### src/rtl/branch_step_ctrl_if.sv
// Bus/strobe bundle between the branch step sequencer and the datapath.
// The control unit side is the master; the sequencer is the slave.
interface branch_step_ctrl_if;
    logic        start;
    logic [31:0] ir;
    logic        con_ff;
    logic        gra;
    logic        r_out;
    logic        con_in;
    logic        pc_out;
    logic        y_in;
    logic        c_out;
    logic        alu_add;
    logic        z_in;
    logic        zlow_out;
    logic        pc_in;
    logic        busy;
    logic        done;
    logic        taken;
    logic        illegal;

    modport master (
        output start, ir, con_ff,
        input  gra, r_out, con_in, pc_out, y_in, c_out, alu_add, z_in,
               zlow_out, pc_in, busy, done, taken, illegal
    );

    modport slave (
        input  start, ir, con_ff,
        output gra, r_out, con_in, pc_out, y_in, c_out, alu_add, z_in,
               zlow_out, pc_in, busy, done, taken, illegal
    );
endinterface

### src/rtl/branch_step_ctrl.sv
// Execute-step sequencer (T3..T6) for brzr/brnz/brpl/brmi.
// Optional taken/not-taken saturating counters are enabled with BRANCH_STATS_EN.
module branch_step_ctrl #(
    parameter logic [4:0] BR_OPCODE = 5'b10011,
    parameter int         STAT_W    = 16
) (
    input  logic                  clock,
    input  logic                  clear,
    branch_step_ctrl_if.slave     bus
`ifdef BRANCH_STATS_EN
    ,
    output logic [STAT_W-1:0]     taken_cnt,
    output logic [STAT_W-1:0]     not_taken_cnt
`endif
);

    typedef enum logic [2:0] {
        S_IDLE = 3'd0,
        S_T3   = 3'd1,
        S_T4   = 3'd2,
        S_T5   = 3'd3,
        S_T6   = 3'd4
    } state_e;

    state_e     state_q, state_d;
    logic [1:0] cond_q, cond_d;
    logic       taken_q, taken_d;
    logic       illegal_q, illegal_d;
    logic       is_branch;

    assign is_branch = (bus.ir[31:27] == BR_OPCODE);

    always_ff @(posedge clock) begin
        if (clear) begin
            state_q   <= S_IDLE;
            cond_q    <= 2'b00;
            taken_q   <= 1'b0;
            illegal_q <= 1'b0;
        end else begin
            state_q   <= state_d;
            cond_q    <= cond_d;
            taken_q   <= taken_d;
            illegal_q <= illegal_d;
        end
    end

    always_comb begin
        state_d   = state_q;
        cond_d    = cond_q;
        taken_d   = taken_q;
        illegal_d = 1'b0;
        case (state_q)
            S_IDLE: begin
                if (bus.start) begin
                    if (is_branch) begin
                        state_d = S_T3;
                        cond_d  = bus.ir[20:19];
                    end else begin
                        illegal_d = 1'b1;
                    end
                end
            end
            S_T3: state_d = S_T4;
            S_T4: begin
                taken_d = bus.con_ff;
                state_d = S_T5;
            end
            S_T5: state_d = S_T6;
            S_T6: state_d = S_IDLE;
            default: state_d = S_IDLE;
        endcase
    end

    // The PC load is gated by clear so a reset landing in T6 never commits a branch.
    always_comb begin
        bus.gra      = 1'b0;
        bus.r_out    = 1'b0;
        bus.con_in   = 1'b0;
        bus.pc_out   = 1'b0;
        bus.y_in     = 1'b0;
        bus.c_out    = 1'b0;
        bus.alu_add  = 1'b0;
        bus.z_in     = 1'b0;
        bus.zlow_out = 1'b0;
        bus.pc_in    = 1'b0;
        bus.done     = 1'b0;
        case (state_q)
            S_T3: begin
                bus.gra    = 1'b1;
                bus.r_out  = 1'b1;
                bus.con_in = 1'b1;
            end
            S_T4: begin
                bus.pc_out = 1'b1;
                bus.y_in   = 1'b1;
            end
            S_T5: begin
                bus.c_out   = 1'b1;
                bus.alu_add = 1'b1;
                bus.z_in    = 1'b1;
            end
            S_T6: begin
                bus.done     = 1'b1;
                bus.zlow_out = taken_q & ~clear;
                bus.pc_in    = taken_q & ~clear;
            end
            default: ;
        endcase
    end

    assign bus.busy    = (state_q != S_IDLE);
    assign bus.taken   = taken_q;
    assign bus.illegal = illegal_q;

`ifdef BRANCH_STATS_EN
    logic [STAT_W-1:0] taken_cnt_q, taken_cnt_d;
    logic [STAT_W-1:0] not_taken_cnt_q, not_taken_cnt_d;

    always_ff @(posedge clock) begin
        if (clear) begin
            taken_cnt_q     <= '0;
            not_taken_cnt_q <= '0;
        end else begin
            taken_cnt_q     <= taken_cnt_d;
            not_taken_cnt_q <= not_taken_cnt_d;
        end
    end

    // Counters saturate rather than wrap.
    always_comb begin
        taken_cnt_d     = taken_cnt_q;
        not_taken_cnt_d = not_taken_cnt_q;
        if (state_q == S_T6) begin
            if (taken_q) begin
                if (taken_cnt_q != '1) taken_cnt_d = taken_cnt_q + STAT_W'(1);
            end else begin
                if (not_taken_cnt_q != '1) not_taken_cnt_d = not_taken_cnt_q + STAT_W'(1);
            end
        end
    end

    assign taken_cnt     = taken_cnt_q;
    assign not_taken_cnt = not_taken_cnt_q;
`endif

    // cond_q is kept for datapath debug visibility; the CON FF evaluates it externally.
    logic unused_ok;
    assign unused_ok = ^{bus.ir[26:21], bus.ir[18:0], cond_q};

endmodule

### src/flat_wrapper.sv
// flat-port wrapper written by rule: the top's interface ports become plain ports
module branch_step_ctrl_flat 
#(
    parameter logic [4:0] BR_OPCODE = 5'b10011,
    parameter int         STAT_W    = 16
)
  (clock, clear, bus_start, bus_ir, bus_con_ff, bus_gra, bus_r_out, bus_con_in, bus_pc_out, bus_y_in, bus_c_out, bus_alu_add, bus_z_in, bus_zlow_out, bus_pc_in, bus_busy, bus_done, bus_taken, bus_illegal);
  branch_step_ctrl_if bus_i ();
  input  logic clock;
  input  logic clear;
  input wire logic [$bits(bus_i.start)-1:0] bus_start;
  input wire logic [$bits(bus_i.ir)-1:0] bus_ir;
  input wire logic [$bits(bus_i.con_ff)-1:0] bus_con_ff;
  output wire logic [$bits(bus_i.gra)-1:0] bus_gra;
  output wire logic [$bits(bus_i.r_out)-1:0] bus_r_out;
  output wire logic [$bits(bus_i.con_in)-1:0] bus_con_in;
  output wire logic [$bits(bus_i.pc_out)-1:0] bus_pc_out;
  output wire logic [$bits(bus_i.y_in)-1:0] bus_y_in;
  output wire logic [$bits(bus_i.c_out)-1:0] bus_c_out;
  output wire logic [$bits(bus_i.alu_add)-1:0] bus_alu_add;
  output wire logic [$bits(bus_i.z_in)-1:0] bus_z_in;
  output wire logic [$bits(bus_i.zlow_out)-1:0] bus_zlow_out;
  output wire logic [$bits(bus_i.pc_in)-1:0] bus_pc_in;
  output wire logic [$bits(bus_i.busy)-1:0] bus_busy;
  output wire logic [$bits(bus_i.done)-1:0] bus_done;
  output wire logic [$bits(bus_i.taken)-1:0] bus_taken;
  output wire logic [$bits(bus_i.illegal)-1:0] bus_illegal;
  assign bus_i.start = bus_start;
  assign bus_i.ir = bus_ir;
  assign bus_i.con_ff = bus_con_ff;
  assign bus_gra = bus_i.gra;
  assign bus_r_out = bus_i.r_out;
  assign bus_con_in = bus_i.con_in;
  assign bus_pc_out = bus_i.pc_out;
  assign bus_y_in = bus_i.y_in;
  assign bus_c_out = bus_i.c_out;
  assign bus_alu_add = bus_i.alu_add;
  assign bus_z_in = bus_i.z_in;
  assign bus_zlow_out = bus_i.zlow_out;
  assign bus_pc_in = bus_i.pc_in;
  assign bus_busy = bus_i.busy;
  assign bus_done = bus_i.done;
  assign bus_taken = bus_i.taken;
  assign bus_illegal = bus_i.illegal;
  branch_step_ctrl #(.BR_OPCODE(BR_OPCODE), .STAT_W(STAT_W)) u_core (.clock(clock), .clear(clear), .bus(bus_i));
endmodule
### config.mk
export PLATFORM = ihp-sg13g2
export DESIGN_NAME = branch_step_ctrl_flat
export DESIGN_NICKNAME = d
export VERILOG_FILES = /design/src/rtl/branch_step_ctrl_if.sv /design/src/rtl/branch_step_ctrl.sv /design/src/flat_wrapper.sv
export SDC_FILE = /design/constraint.sdc
export NUM_CORES = 1
export LEC_CHECK = 0
export BUFFER_PORTS_ARGS = -buffer_cell sg13g2_buf_4
export CAP_MARGIN = 20
export CORE_AREA = 24 24 87 90
export DETAILED_ROUTE_END_ITERATION = 16
export DIE_AREA = 0 0 111 114
export PLACE_DENSITY = 0.38
export SETUP_SLACK_MARGIN = 0.02
export SLEW_MARGIN = 5
export SYNTH_ARGS = -nofsm -noshare
export SYNTH_HDL_FRONTEND = slang
export SYNTH_SLANG_ARGS = --single-unit
### constraint.sdc
create_clock -name clock -period 1.45 [get_ports clock]
set_input_delay 0.145 -clock clock [delete_from_list [all_inputs] [get_ports clock]]
set_output_delay 0.145 -clock clock [all_outputs]
set_load 0.01 [all_outputs]
* Yosys cells after proc, flatten, opt, wreduce, memory -nomap -nowiden
Cells that the tools add are included.
W data, S select, Z words.
** Word-level totals
- Flip-flop bits (word level) :: 5
- Latch bits :: 0
- Bits in writable memories :: 0
- Memory bits (read-only) :: 0
- Logic and storage cells :: 27
- Memories :: 0
** Cells by class
- Add/sub/neg operators :: 0
- Multipliers :: 0
- Divide/modulo/power cells :: 0
- $lt $le $gt $ge :: 0
- Equal/unequal tests :: 7
- Shift-type cells :: 0
- Mux-type cells :: 9
- Bitwise gates (word level) :: 4
- Reductions and logical operators :: 4
** Operators with widths (number)
- $pmux W3 S4 :: 1
- $eq A3 B2 Y1 const B :: 2
- $mux W1 :: 6
- $mux W3 :: 2
- $eq A5 B5 Y1 const B :: 1
- $eq A3 B1 Y1 const B :: 1
- $eq A3 B3 Y1 const B :: 1
- $logic_not A3 Y1 :: 1
- $not A1 Y1 :: 3
- $reduce_bool A3 Y1 :: 1
- $reduce_or A3 Y1 :: 1
- $ne A2 B1 Y1 const B :: 1
- $ne A2 B2 Y1 const B :: 1
- $reduce_and A2 Y1 :: 1
- $and A1 B1 Y1 :: 1

* Depth between registers and ports, before layout
Gate-level depths: netlist of the first run.
- Word-level depth :: 4
- Depth in mapped cells :: 4
- Mapped depth without buffers :: 3

* Worst setup path before layout of the first run
No wires, ideal clock.
- Path type :: register to output
- Start :: reg u_core.state_q[0]
- End :: out bus_zlow_out
- Data arrival time :: 656 ps
- Data required time :: 1305 ps
- Slack :: 649 ps
- Cell stages (with the launch flop) :: 5
- Buffers on the path :: 1
- Path through :: dfrbpq_1 > nor2_2 > and2_1 > and3_1 > buf_1
** On the way
- Word-level cells in the longest chain between the ends :: 2
** Ends and longest elaborated chain
- from (decl) :: RTL line branch_step_ctrl.sv:25 : state_e state_q, state_d;
- from (signal assigned) :: RTL line branch_step_ctrl.sv:40 : state_q <= state_d;
- $eq A3 B3 Y1
- $mux W1
- to (decl) :: RTL line flat_wrapper.sv:22 : output wire logic [$bits(bus_i.zlow_out)-1:0] bus_zlow_out;
Every way passes these cells.

* Final worst setup path of the first run
- Start :: reg u_core.state_q[0]
- End :: out bus_pc_in
** On the way
- Word-level cells in the longest chain between the ends :: 2
** Ends and longest elaborated chain
- $eq A3 B3 Y1 :: RTL line branch_step_ctrl.sv:87 : case (state_q)
- $mux W1 :: RTL line branch_step_ctrl.sv:87
- to (decl) :: RTL line flat_wrapper.sv:23 : output wire logic [$bits(bus_i.pc_in)-1:0] bus_pc_in;
Every way passes these cells.

==> results by group, run 1 <==
Outcome
  – Status: finished clean

Routing
  – DR pass1 iterations: 3
  – Metal3 WL: 755 µm
  – Final Routed Wirelength: 1.50 mm
  – Residual DRC: 0
  – Max Used Layer: Metal3
  – Vias per inst: 4.34
  – Drt first-iter violations: 22
  – Routed Metal2 length: 747 µm
  – ANT nets after route: 0
  – Vias: 278
  – Routed len/inst: 23.5 µm
  – Metal4 WL: 0 µm

Power
  – Sw Share: 15.5%
  – PD cells: 336 nW/µm²
  – Reg power frac: 64.4%
  – Leak Pwr: 187 nW
  – Sw power: 0.0460 mW
  – Internal power: 0.250 mW
  – Max VDD drop: 0.759 mV
  – Power share of the clock group: 26.2%
  – Comb power frac: 9.4%

Logic synthesis
  – Post-synthesis cell type count: 17
  – Mux cell area share after synthesis: 0%
  – Synthesized area per cell: 14.0 µm²
  – Mapped Area: 559 µm²
  – XOR/XNOR share of the synthesized area: 0%
  – Compound-cell area share of the yosys netlist: 6.49%
  – Main combinational cell family by area after synthesis: simple AND/OR/NAND/NOR gates
  – Fraction of the mapped netlist area in simple logic gates: 33.4%
  – Mapped Cells: 40
  – Synth warnings: 1
  – #FFs+latches synth: 5
  – Sequential fraction of the synthesis area: 43.8%

Finish
  – # diodes: 0
  – Multi-input logic area: 223 µm²
  – Share of cells above drive strength 1: 42.2%
  – Filler cell count in the final layout: 276
  – Syn-to-layout area delta: 57.5%
  – NumNets Final: 101
  – Seq. cell area: 245 µm²
  – Fin area: 880 µm²
  – Post-Layout Cell Count: 64
  – Final Util: 23.1%
  – Commonest non-fill, non-tap cells in the layout: buf_4 (22), nor2_1 (5), dfrbpq_1 (5), tiehi (5)
  – Most common cell after layout, fill and taps aside: buf_4

Global route
  – First-pass GRT wire length: 2.15 mm
  – All-layer global routing usage: 1.78%
  – Initial antenna violation count: 0
  – Grt ovf: 0
  – Largest net degree at the start of global routing: 7
  – Number of global-route vias before repair: 333

Clocking
  – Cts repair resizes: 0
  – Clock slew at reported path FFs: 40 ps
  – TritonCTS buffer count: 3
  – CTS max path bufs: 2
  – Post-CTS setup buffers: 0
  – CTS hold repair buffers: 0
  – Root Buffer: buf_2
  – CTS tree: built
  – CTS sink cnt: 5
  – H-Tree Depth: 1
  – Clock Latency Late Sink: 140 ps

Placed design
  – I/O Buffers: 22
  – Area after DPL: 847 µm²
  – DP Cell Count: 60
  – Gpl congestion: 0.532
  – DP HPWL: 1.35 mm

Timing
  – Max-fanout violation count: 0
  – Clock skew: 2.78 ps
  – Setup TNS: 0 ps
  – RSZ-0062 raised after global routing: no
  – Period utilization: 68.6%
  – Finish-stage setup viols: 0
  – Final min period: 995 ps
  – Endpoints failing hold: 0
  – Final Max Slew Viols: 0
  – Least-Margin Pin Slew: 139 ps
  – Slew margin rel.: 94.5%
  – F_max: 1.01 GHz

Floorplan
  – Num tapcells: 0
  – Core region area: 3800 µm²
  – Die area: 12700 µm²
  – Die Span Y: 114 µm
  – IO Pins: 50
  – Cell row count: 16
  – Initial Utilization: 14.7%
  – Die Wd: 111 µm

Worst setup path
  – Crit-path max FO: 6
  – CP Cell Sequence: nor2_2 -> and2_1 -> and3_1 -> buf_4
  – CP required: 1310 ps
  – Critical path's slowest cell: dfrbpq_1
  – Endpoint type of the worst setup path: primary output
  – CP Class: register to primary output
  – Critical path arrival: 850 ps
  – Worst stage delay on the critical path: 230 ps
  – CP startpoint kind: register
  – R2r worst-path depth: 3

Hold path
  – Hold Path Stages: 2
  – Min-Delay Path Class: primary input to register

Flow run
  – Maxcap violations: 0
-- routing by layer --
metal | track usage, % | vias to the layer above
Metal1 | - | 168
Metal2 | 4.51 | 110
Metal5 | 0 | -
Metal4 | 0 | 0
Metal3 | 2.84 | 0
-- layout make-up --
type	count	area share, %
clock buffers	3	3.09
clock inverters	1	0.619
inverters	3	1.86
multi-input cells	24	25.4
flip-flops and latches	5	27.8
tie cells	5	4.12
repair buffers	23	37.1
-- metrics by stage --
stage,worst slack (ps),power [mW],hold WS [ps]
floorplan,649,0.201,198
finish,455,0.296,140
detailed placement,607,0.221,290
global placement,602,0.221,291
CTS,435,0.300,139
global route,369,0.309,137
-- power groups by stage --
stage | registers, mW | clock network (mW) | logic (mW)
floorplan | 0.193 | 0 | 0.00851
global placement | 0.193 | 0 | 0.0279
detailed placement | 0.193 | 0 | 0.0281
CTS | 0.190 | 0.0814 | 0.0282
global route | 0.190 | 0.0881 | 0.0305
finish | 0.191 | 0.0775 | 0.0278
-- logic make-up (layout without fill, tap and decap cells) --
group,Yosys count,in the layout
other,1,5
DFF,5,5
buffers and inverters,10,30
AOI/OAI and AO/OA,4,4
and+or+nand+nor,20,20
-- synth_stat cells --
master | n | area (µm²)
tiehi | 1 | 7.26
nor2_1 | 5 | 36.3
and4_1 | 1 | 14.5
and3_1 | 1 | 12.7
nand2b_1 | 2 | 18.1
dfrbpq_1 | 5 | 245
nand4_1 | 2 | 21.8
nor2_2 | 1 | 10.9
nand2_1 | 4 | 29.0
buf_1 | 6 | 43.5
buf_8 | 1 | 23.6
a21oi_1 | 2 | 18.1
nor3_2 | 1 | 16.3
inv_1 | 3 | 16.3
nor2b_1 | 1 | 9.07
o21ai_1 | 2 | 18.1
and2_1 | 2 | 18.1
-- state kept, by name, summed over array words and instances (netlist names) --
| register | count |
|---|---|
| u_core.bus.illegal | 1 |
| u_core.bus.taken | 1 |
| u_core.state_q | 3 |
-- worst paths after layout --
check	start	to	slack [ps]
worst max-delay path	u_core.state_q[0]$_SDFFE_PP0P_	bus_pc_in	460
worst min register to register	u_core.bus.taken$_SDFFE_PP0P_	u_core.bus.taken$_SDFFE_PP0P_	330
worst max register to register	u_core.state_q[2]$_SDFFE_PP0P_	u_core.bus.illegal$_SDFF_PP0_	720
worst min-delay path	clear	u_core.bus.taken$_SDFFE_PP0P_	140
-- critical path, delay by kind of cell, from the launching register on --
| family | cells | cell delay (ps) |
|---|---|---|
| and+or+nand+nor | 3 | 370 |
| buffers and inverters | 1 | 100 |
| DFF | 1 | 230 |
Power figures use the tool's default switching activity.
==> run 2: changes to the inputs <==
- PLACE_DENSITY: 0.38 -> 0.4
- clock period: 1.45 -> 0.86 ns (I/O delays scaled with it)
==> run 2 against run 1 <==
Effect of this change:
- total power increased by 70%
- clock power is 70% higher
- cell count rose by 11%
- die area stayed put
- cell area grew 10%
- the run now ends with negative setup slack unresolved
- count of clock-buffer cells in the layout stayed put
- critical path type unchanged
- core utilization up 2.4 points
- critical path depth did not move
- non-clock buffer count is 7 higher
- first-iteration DRC count up 4.5%
- worst setup slack worse by 460 ps
==> results by group, run 2 (synthesized netlist as in run 1, its figures left out) <==
Power
  – Pwr Total: 0.504 mW
  – Max VDD drop: 1.74 mV
  – PD cells: 520 nW/µm²
  – Leak Pwr: 183 nW

Routing
  – DR pass1 iterations: 4
  – Drt first-iter violations: 23
  – Final Routed Wirelength: 1.75 mm
  – Metal3 WL: 877 µm
  – Metal4 WL: 0 µm
  – Routed Metal2 length: 872 µm
  – Vias per inst: 4.62
  – Vias: 328
  – ANT nets after route: 0
  – Residual DRC: 0
  – Routed len/inst: 24.6 µm

Global route
  – Number of global-route vias before repair: 385
  – First-pass GRT wire length: 2.51 mm
  – Grt ovf: 0
  – Largest net degree at the start of global routing: 6
  – Initial antenna violation count: 0
  – All-layer global routing usage: 2.02%

Placed design
  – Area after DPL: 847 µm²
  – Gpl congestion: 0.546
  – I/O Buffers: 22
  – DP HPWL: 1.33 mm
  – DP Cell Count: 60

Worst setup path
  – CP Capture Point: bus_zlow_out
  – Endpoint type of the worst setup path: primary output
  – Worst r2r dst: u_core.state_q[1]$_SDFFE_PP0P_
  – Crit-path max FO: 4
  – R2r worst-path depth: 5
  – CP startpoint: u_core.state_q[0]$_SDFFE_PP0P_
  – Crit Reg-Reg Startpoint: u_core.state_q[0]$_SDFFE_PP0P_
  – CP Class: register to primary output
  – CP startpoint kind: register
  – Critical path arrival: 780 ps
  – CP required: 770 ps
  – Reg2reg setup slack: 60 ps

Hold path
  – Hold Path Stages: 2
  – Min-Delay Path Class: primary input to register

Timing
  – Final Worst Setup Slack: -2.24 ps
  – Final min period: 862 ps
  – Setup TNS: -4.32 ps
  – Finish-stage setup viols: 2
  – Final Max Slew Viols: 0
  – Period utilization: 100%
  – Max-fanout violation count: 0
  – Clock skew: 2.67 ps
  – Least-Margin Pin Slew: 130 ps
  – F_max: 1.16 GHz
  – Endpoints failing hold: 0
  – Slew margin rel.: 94.8%
  – RSZ-0062 raised after global routing: yes

Finish
  – NumNets Final: 108
  – Syn-to-layout area delta: 73.7%
  – Post-Layout Cell Count: 71
  – # diodes: 0
  – Fin area: 971 µm²
  – Share of cells above drive strength 1: 52.1%
  – Most common cell after layout, fill and taps aside: buf_4
  – Commonest non-fill, non-tap cells in the layout: buf_4 (20), buf_2 (6), buf_1 (5), tiehi (5)
  – Max reg flops: 3
  – Most flop-heavy register: u_core.state_q

Floorplan
  – Num tapcells: 0
  – Die Wd: 111 µm
  – Die Span Y: 114 µm
  – Initial Utilization: 14.7%
  – Die area: 12700 µm²
  – IO Pins: 50
  – Core region area: 3800 µm²
  – Cell row count: 16

Clocking
  – Clock Latency Late Sink: 140 ps
  – Clock slew at reported path FFs: 40 ps
  – TritonCTS buffer count: 3
  – Root Buffer: buf_2
  – CTS tree: built
  – CTS max path bufs: 2
  – H-Tree Depth: 1
  – CTS hold repair buffers: 0
  – CTS sink cnt: 5

Outcome
  – Violated checks: negative setup slack
  – Status: finished, violations left

Flow run
  – Maxcap violations: 0
-- run 2: worst min-delay path by stage --
stage,startpoint,end,slack [ps]
after global placement,clear,u_core.bus.taken$_SDFFE_PP0P_,230
after floorplan,clear,u_core.bus.taken$_SDFFE_PP0P_,140
final,clear,u_core.bus.taken$_SDFFE_PP0P_,80
after global routing,clear,u_core.bus.taken$_SDFFE_PP0P_,80
after detailed placement,clear,u_core.bus.taken$_SDFFE_PP0P_,240
after CTS,clear,u_core.bus.taken$_SDFFE_PP0P_,80
-- run 2: repair_timing --
item                                    in CTS  in global routing
pin swaps                                    2                  0
resized for setup                            6                  4
setup buffers                                5                  2
endpoints found under the setup margin      10                 12
hold endpoints to repair                     0                  0
-- run 2: layout make-up --
class,instances,area (µm²)
Clock buffer,3,27.2
Clock inverter,1,5.44
Fill cell,271,2830
Inverter,3,16.3
Multi-Input combinational cell,24,234
Sequential cell,5,250
Tie cell,5,36.3
Timing Repair Buffer,30,401
-- run 2: power by group --
part           switching (mW)  total [mW]  internal, mW
sequential            0.00178       0.322         0.320
clock                  0.0601       0.132        0.0719
combinational          0.0184      0.0503        0.0319
total                  0.0803       0.504         0.424
-- run 2: metrics by stage --
stage / setup WS [ps] / util, % / hold WS [ps]
floorplan: 118 / - / 139
global placement: 79.1 / 22.3 / 233
detailed placement: 70.5 / 22.3 / 235
CTS: -30.8 / 24.9 / 81.4
global route: -42.7 / 25.5 / 76.2
finish: -2.24 / 25.5 / 83.3
-- run 2: critical path: stages, from the launching register on --
cell      delay [ps]
dfrbpq_2         210
nor2_2            60
and2_1           110
and3_2           180
buf_8             90
-- run 2: metal layers --
layer,global-route usage [%],part of all wire (%)
Metal5,0,0
Metal4,0,0
Metal3,3.41,50
Metal2,4.86,50
==> run 3: changes to the inputs <==
--- a/constraint.sdc
+++ b/constraint.sdc
@@ -3,2 +3,2 @@
 set_output_delay 0.086 -clock clock [all_outputs]
-set_load 0.01 [all_outputs]
+set_load 0.02 [all_outputs]
==> run 3 against run 2 <==
Effect of this change:
- the flow now finishes without violations
- sequential share of layout area grew 0.39 points
- routed wire length shrank 12%
- combinational power grew 2%
- largest cell class unchanged
- die area is the same
- worst hold slack lost 1.9 ps
- first-iteration DRC count shrank 26%
- total power shrank 0.27%
- critical path depth is the same
- largest power group unchanged
==> results by group, run 3 (synthesized netlist as in run 1, its figures left out) <==
Finish
  – Most common cell after layout, fill and taps aside: buf_4
  – Max reg flops: 3
  – Commonest non-fill, non-tap cells in the layout: buf_4 (19), tiehi (5)
  – # diodes: 0
  – Post-Layout Cell Count: 68
  – Share of cells above drive strength 1: 52.9%
  – Final Util: 25.1%
  – Syn-to-layout area delta: 71.1%
  – Most flop-heavy register: u_core.state_q
  – NumNets Final: 105

Worst setup path
  – CP Cell Sequence: nor2_2 -> and2_2 -> and3_2 -> buf_8
  – Critical path arrival: 770 ps
  – CP Class: register to primary output
  – Critical path's slowest cell: dfrbpq_2
  – Worst stage delay on the critical path: 200 ps
  – CP startpoint kind: register
  – CP Buf/Inv Count: 1
  – Crit-path max FO: 5
  – CP required: 770 ps
  – Endpoint type of the worst setup path: primary output
  – Critical path's top delay family: simple AND/OR/NAND/NOR gates

Timing
  – RSZ-0062 raised after global routing: yes
  – Least-Margin Pin Slew: 131 ps
  – Final Max Slew Viols: 0
  – Max-fanout violation count: 0
  – Period utilization: 99.6%
  – Final min period: 857 ps
  – Endpoints failing hold: 0
  – Slew margin rel.: 94.8%
  – Setup TNS: 0 ps
  – F_max: 1.17 GHz
  – Min Hold Slack: 81.4 ps
  – Finish-stage setup viols: 0
  – Clock skew: 1.91 ps

Power
  – PD cells: 526 nW/µm²
  – Sw Share: 15.8%
  – Max VDD drop: 2.42 mV
  – Comb power frac: 10.2%
  – Internal power: 0.423 mW
  – Sw power: 0.0795 mW
  – Power share of the clock group: 25.8%
  – Pwr Total: 0.503 mW
  – Leak Pwr: 186 nW
  – Reg power frac: 64.0%

Global route
  – Initial antenna violation count: 0
  – First-pass GRT wire length: 2.21 mm
  – GR Metal4 Demand/Resource: 0%
  – Number of global-route vias before repair: 353
  – All-layer global routing usage: 1.77%
  – Busiest grt layer: Metal2
  – Metal3 track demand over resource: 3.35%
  – Largest net degree at the start of global routing: 6
  – Metal2 Usage GRT: 3.78%
  – Grt ovf: 0

Clocking
  – TritonCTS buffer count: 3
  – CTS tree: built
  – CTS max path bufs: 2
  – Clock slew at reported path FFs: 30 ps
  – H-Tree Depth: 1
  – CTS sink cnt: 5
  – Root Buffer: buf_2
  – Clock Latency Late Sink: 140 ps

Floorplan
  – IO Pins: 50
  – Initial Utilization: 14.7%
  – Cell row count: 16
  – Core region area: 3800 µm²
  – Die Span Y: 114 µm
  – Die Wd: 111 µm
  – Num tapcells: 0
  – Die area: 12700 µm²

Placed design
  – Gpl congestion: 0.546
  – DP HPWL: 1.34 mm
  – DP Cell Count: 61
  – I/O Buffers: 22

Routing
  – ANT nets after route: 0
  – Residual DRC: 0
  – Drt first-iter violations: 17
  – DR pass1 iterations: 2
  – Routed Metal2 length: 670 µm
  – Vias per inst: 4.59
  – Metal3 WL: 865 µm
  – Metal4 WL: 0 µm
  – Final Routed Wirelength: 1.54 mm
  – Routed len/inst: 22.6 µm
  – Vias: 312

Hold path
  – Min-Delay Path Class: primary input to register

Outcome
  – Status: finished clean

Flow run
  – Maxcap violations: 0
-- run 3: changes by cell type in the layout (fill, tap and decap cells not counted), sizes merged --
| cell | previous run | this run |
|---|---|---|
| buf | 33 | 30 |
-- run 3: final timing paths --
kind | slack (ps) | depth (start not counted) | to | startpoint
worst max-delay path | 3 | 4 | bus_pc_in | u_core.state_q[1]$_SDFFE_PP0P_
worst min-delay path | 80 | 2 | u_core.bus.taken$_SDFFE_PP0P_ | clear
worst max register to register | 190 | 4 | u_core.state_q[0]$_SDFFE_PP0P_ | u_core.state_q[0]$_SDFFE_PP0P_
worst min register to register | 330 | 2 | u_core.state_q[2]$_SDFFE_PP0P_ | u_core.state_q[0]$_SDFFE_PP0P_
-- run 3: final cells by class --
class | count | area [µm²]
Sequential cell | 5 | 250
Clock inverter | 1 | 5.44
Tie cell | 5 | 36.3
Inverter | 3 | 16.3
Multi-Input combinational cell | 24 | 236
Fill cell | 270 | 2850
Timing Repair Buffer | 27 | 385
Clock buffer | 3 | 27.2
-- run 3: worst reg2reg max path, stage by stage, from the launching register on --
cell and delay [ps]:
dfrbpq_2 200, buf_1 90, nor3_2 100, nand2_1 70
o21ai_1 80
-- run 3: power groups by stage --
stage / combinational, mW / clock [mW] / sequential (mW)
2_1_floorplan: 0.0161 / 0 / 0.326
3_3_place_gp: 0.0499 / 0 / 0.325
3_5_place_dp: 0.0502 / 0 / 0.325
4_1_cts: 0.0515 / 0.135 / 0.322
5_1_grt: 0.0567 / 0.147 / 0.321
6_report: 0.0514 / 0.130 / 0.322
-- run 3: what timing repair did --
action,4_1_cts,5_1_grt
setup endpoints to repair,10,10
gates resized for setup,2,7
setup buffers,2,1
pin swaps,1,1
hold buffers,0,0
hold endpoints to repair,0,0
-- run 3: through the flow --
stage	worst slack [ps]	cell area (µm²)
4_1_cts	-13.5	909
6_report	3.20	956
3_5_place_dp	77.8	858
2_1_floorplan	43.1	590
3_3_place_gp	78.7	858
5_1_grt	-47.3	956
-- run 3: per-layer routing --
metal | vias up | part of all wire (%)
Metal4 | 0 | 0
Metal3 | 0 | 56
Metal2 | 135 | 44
Metal1 | 177 | -
Metal5 | - | 0
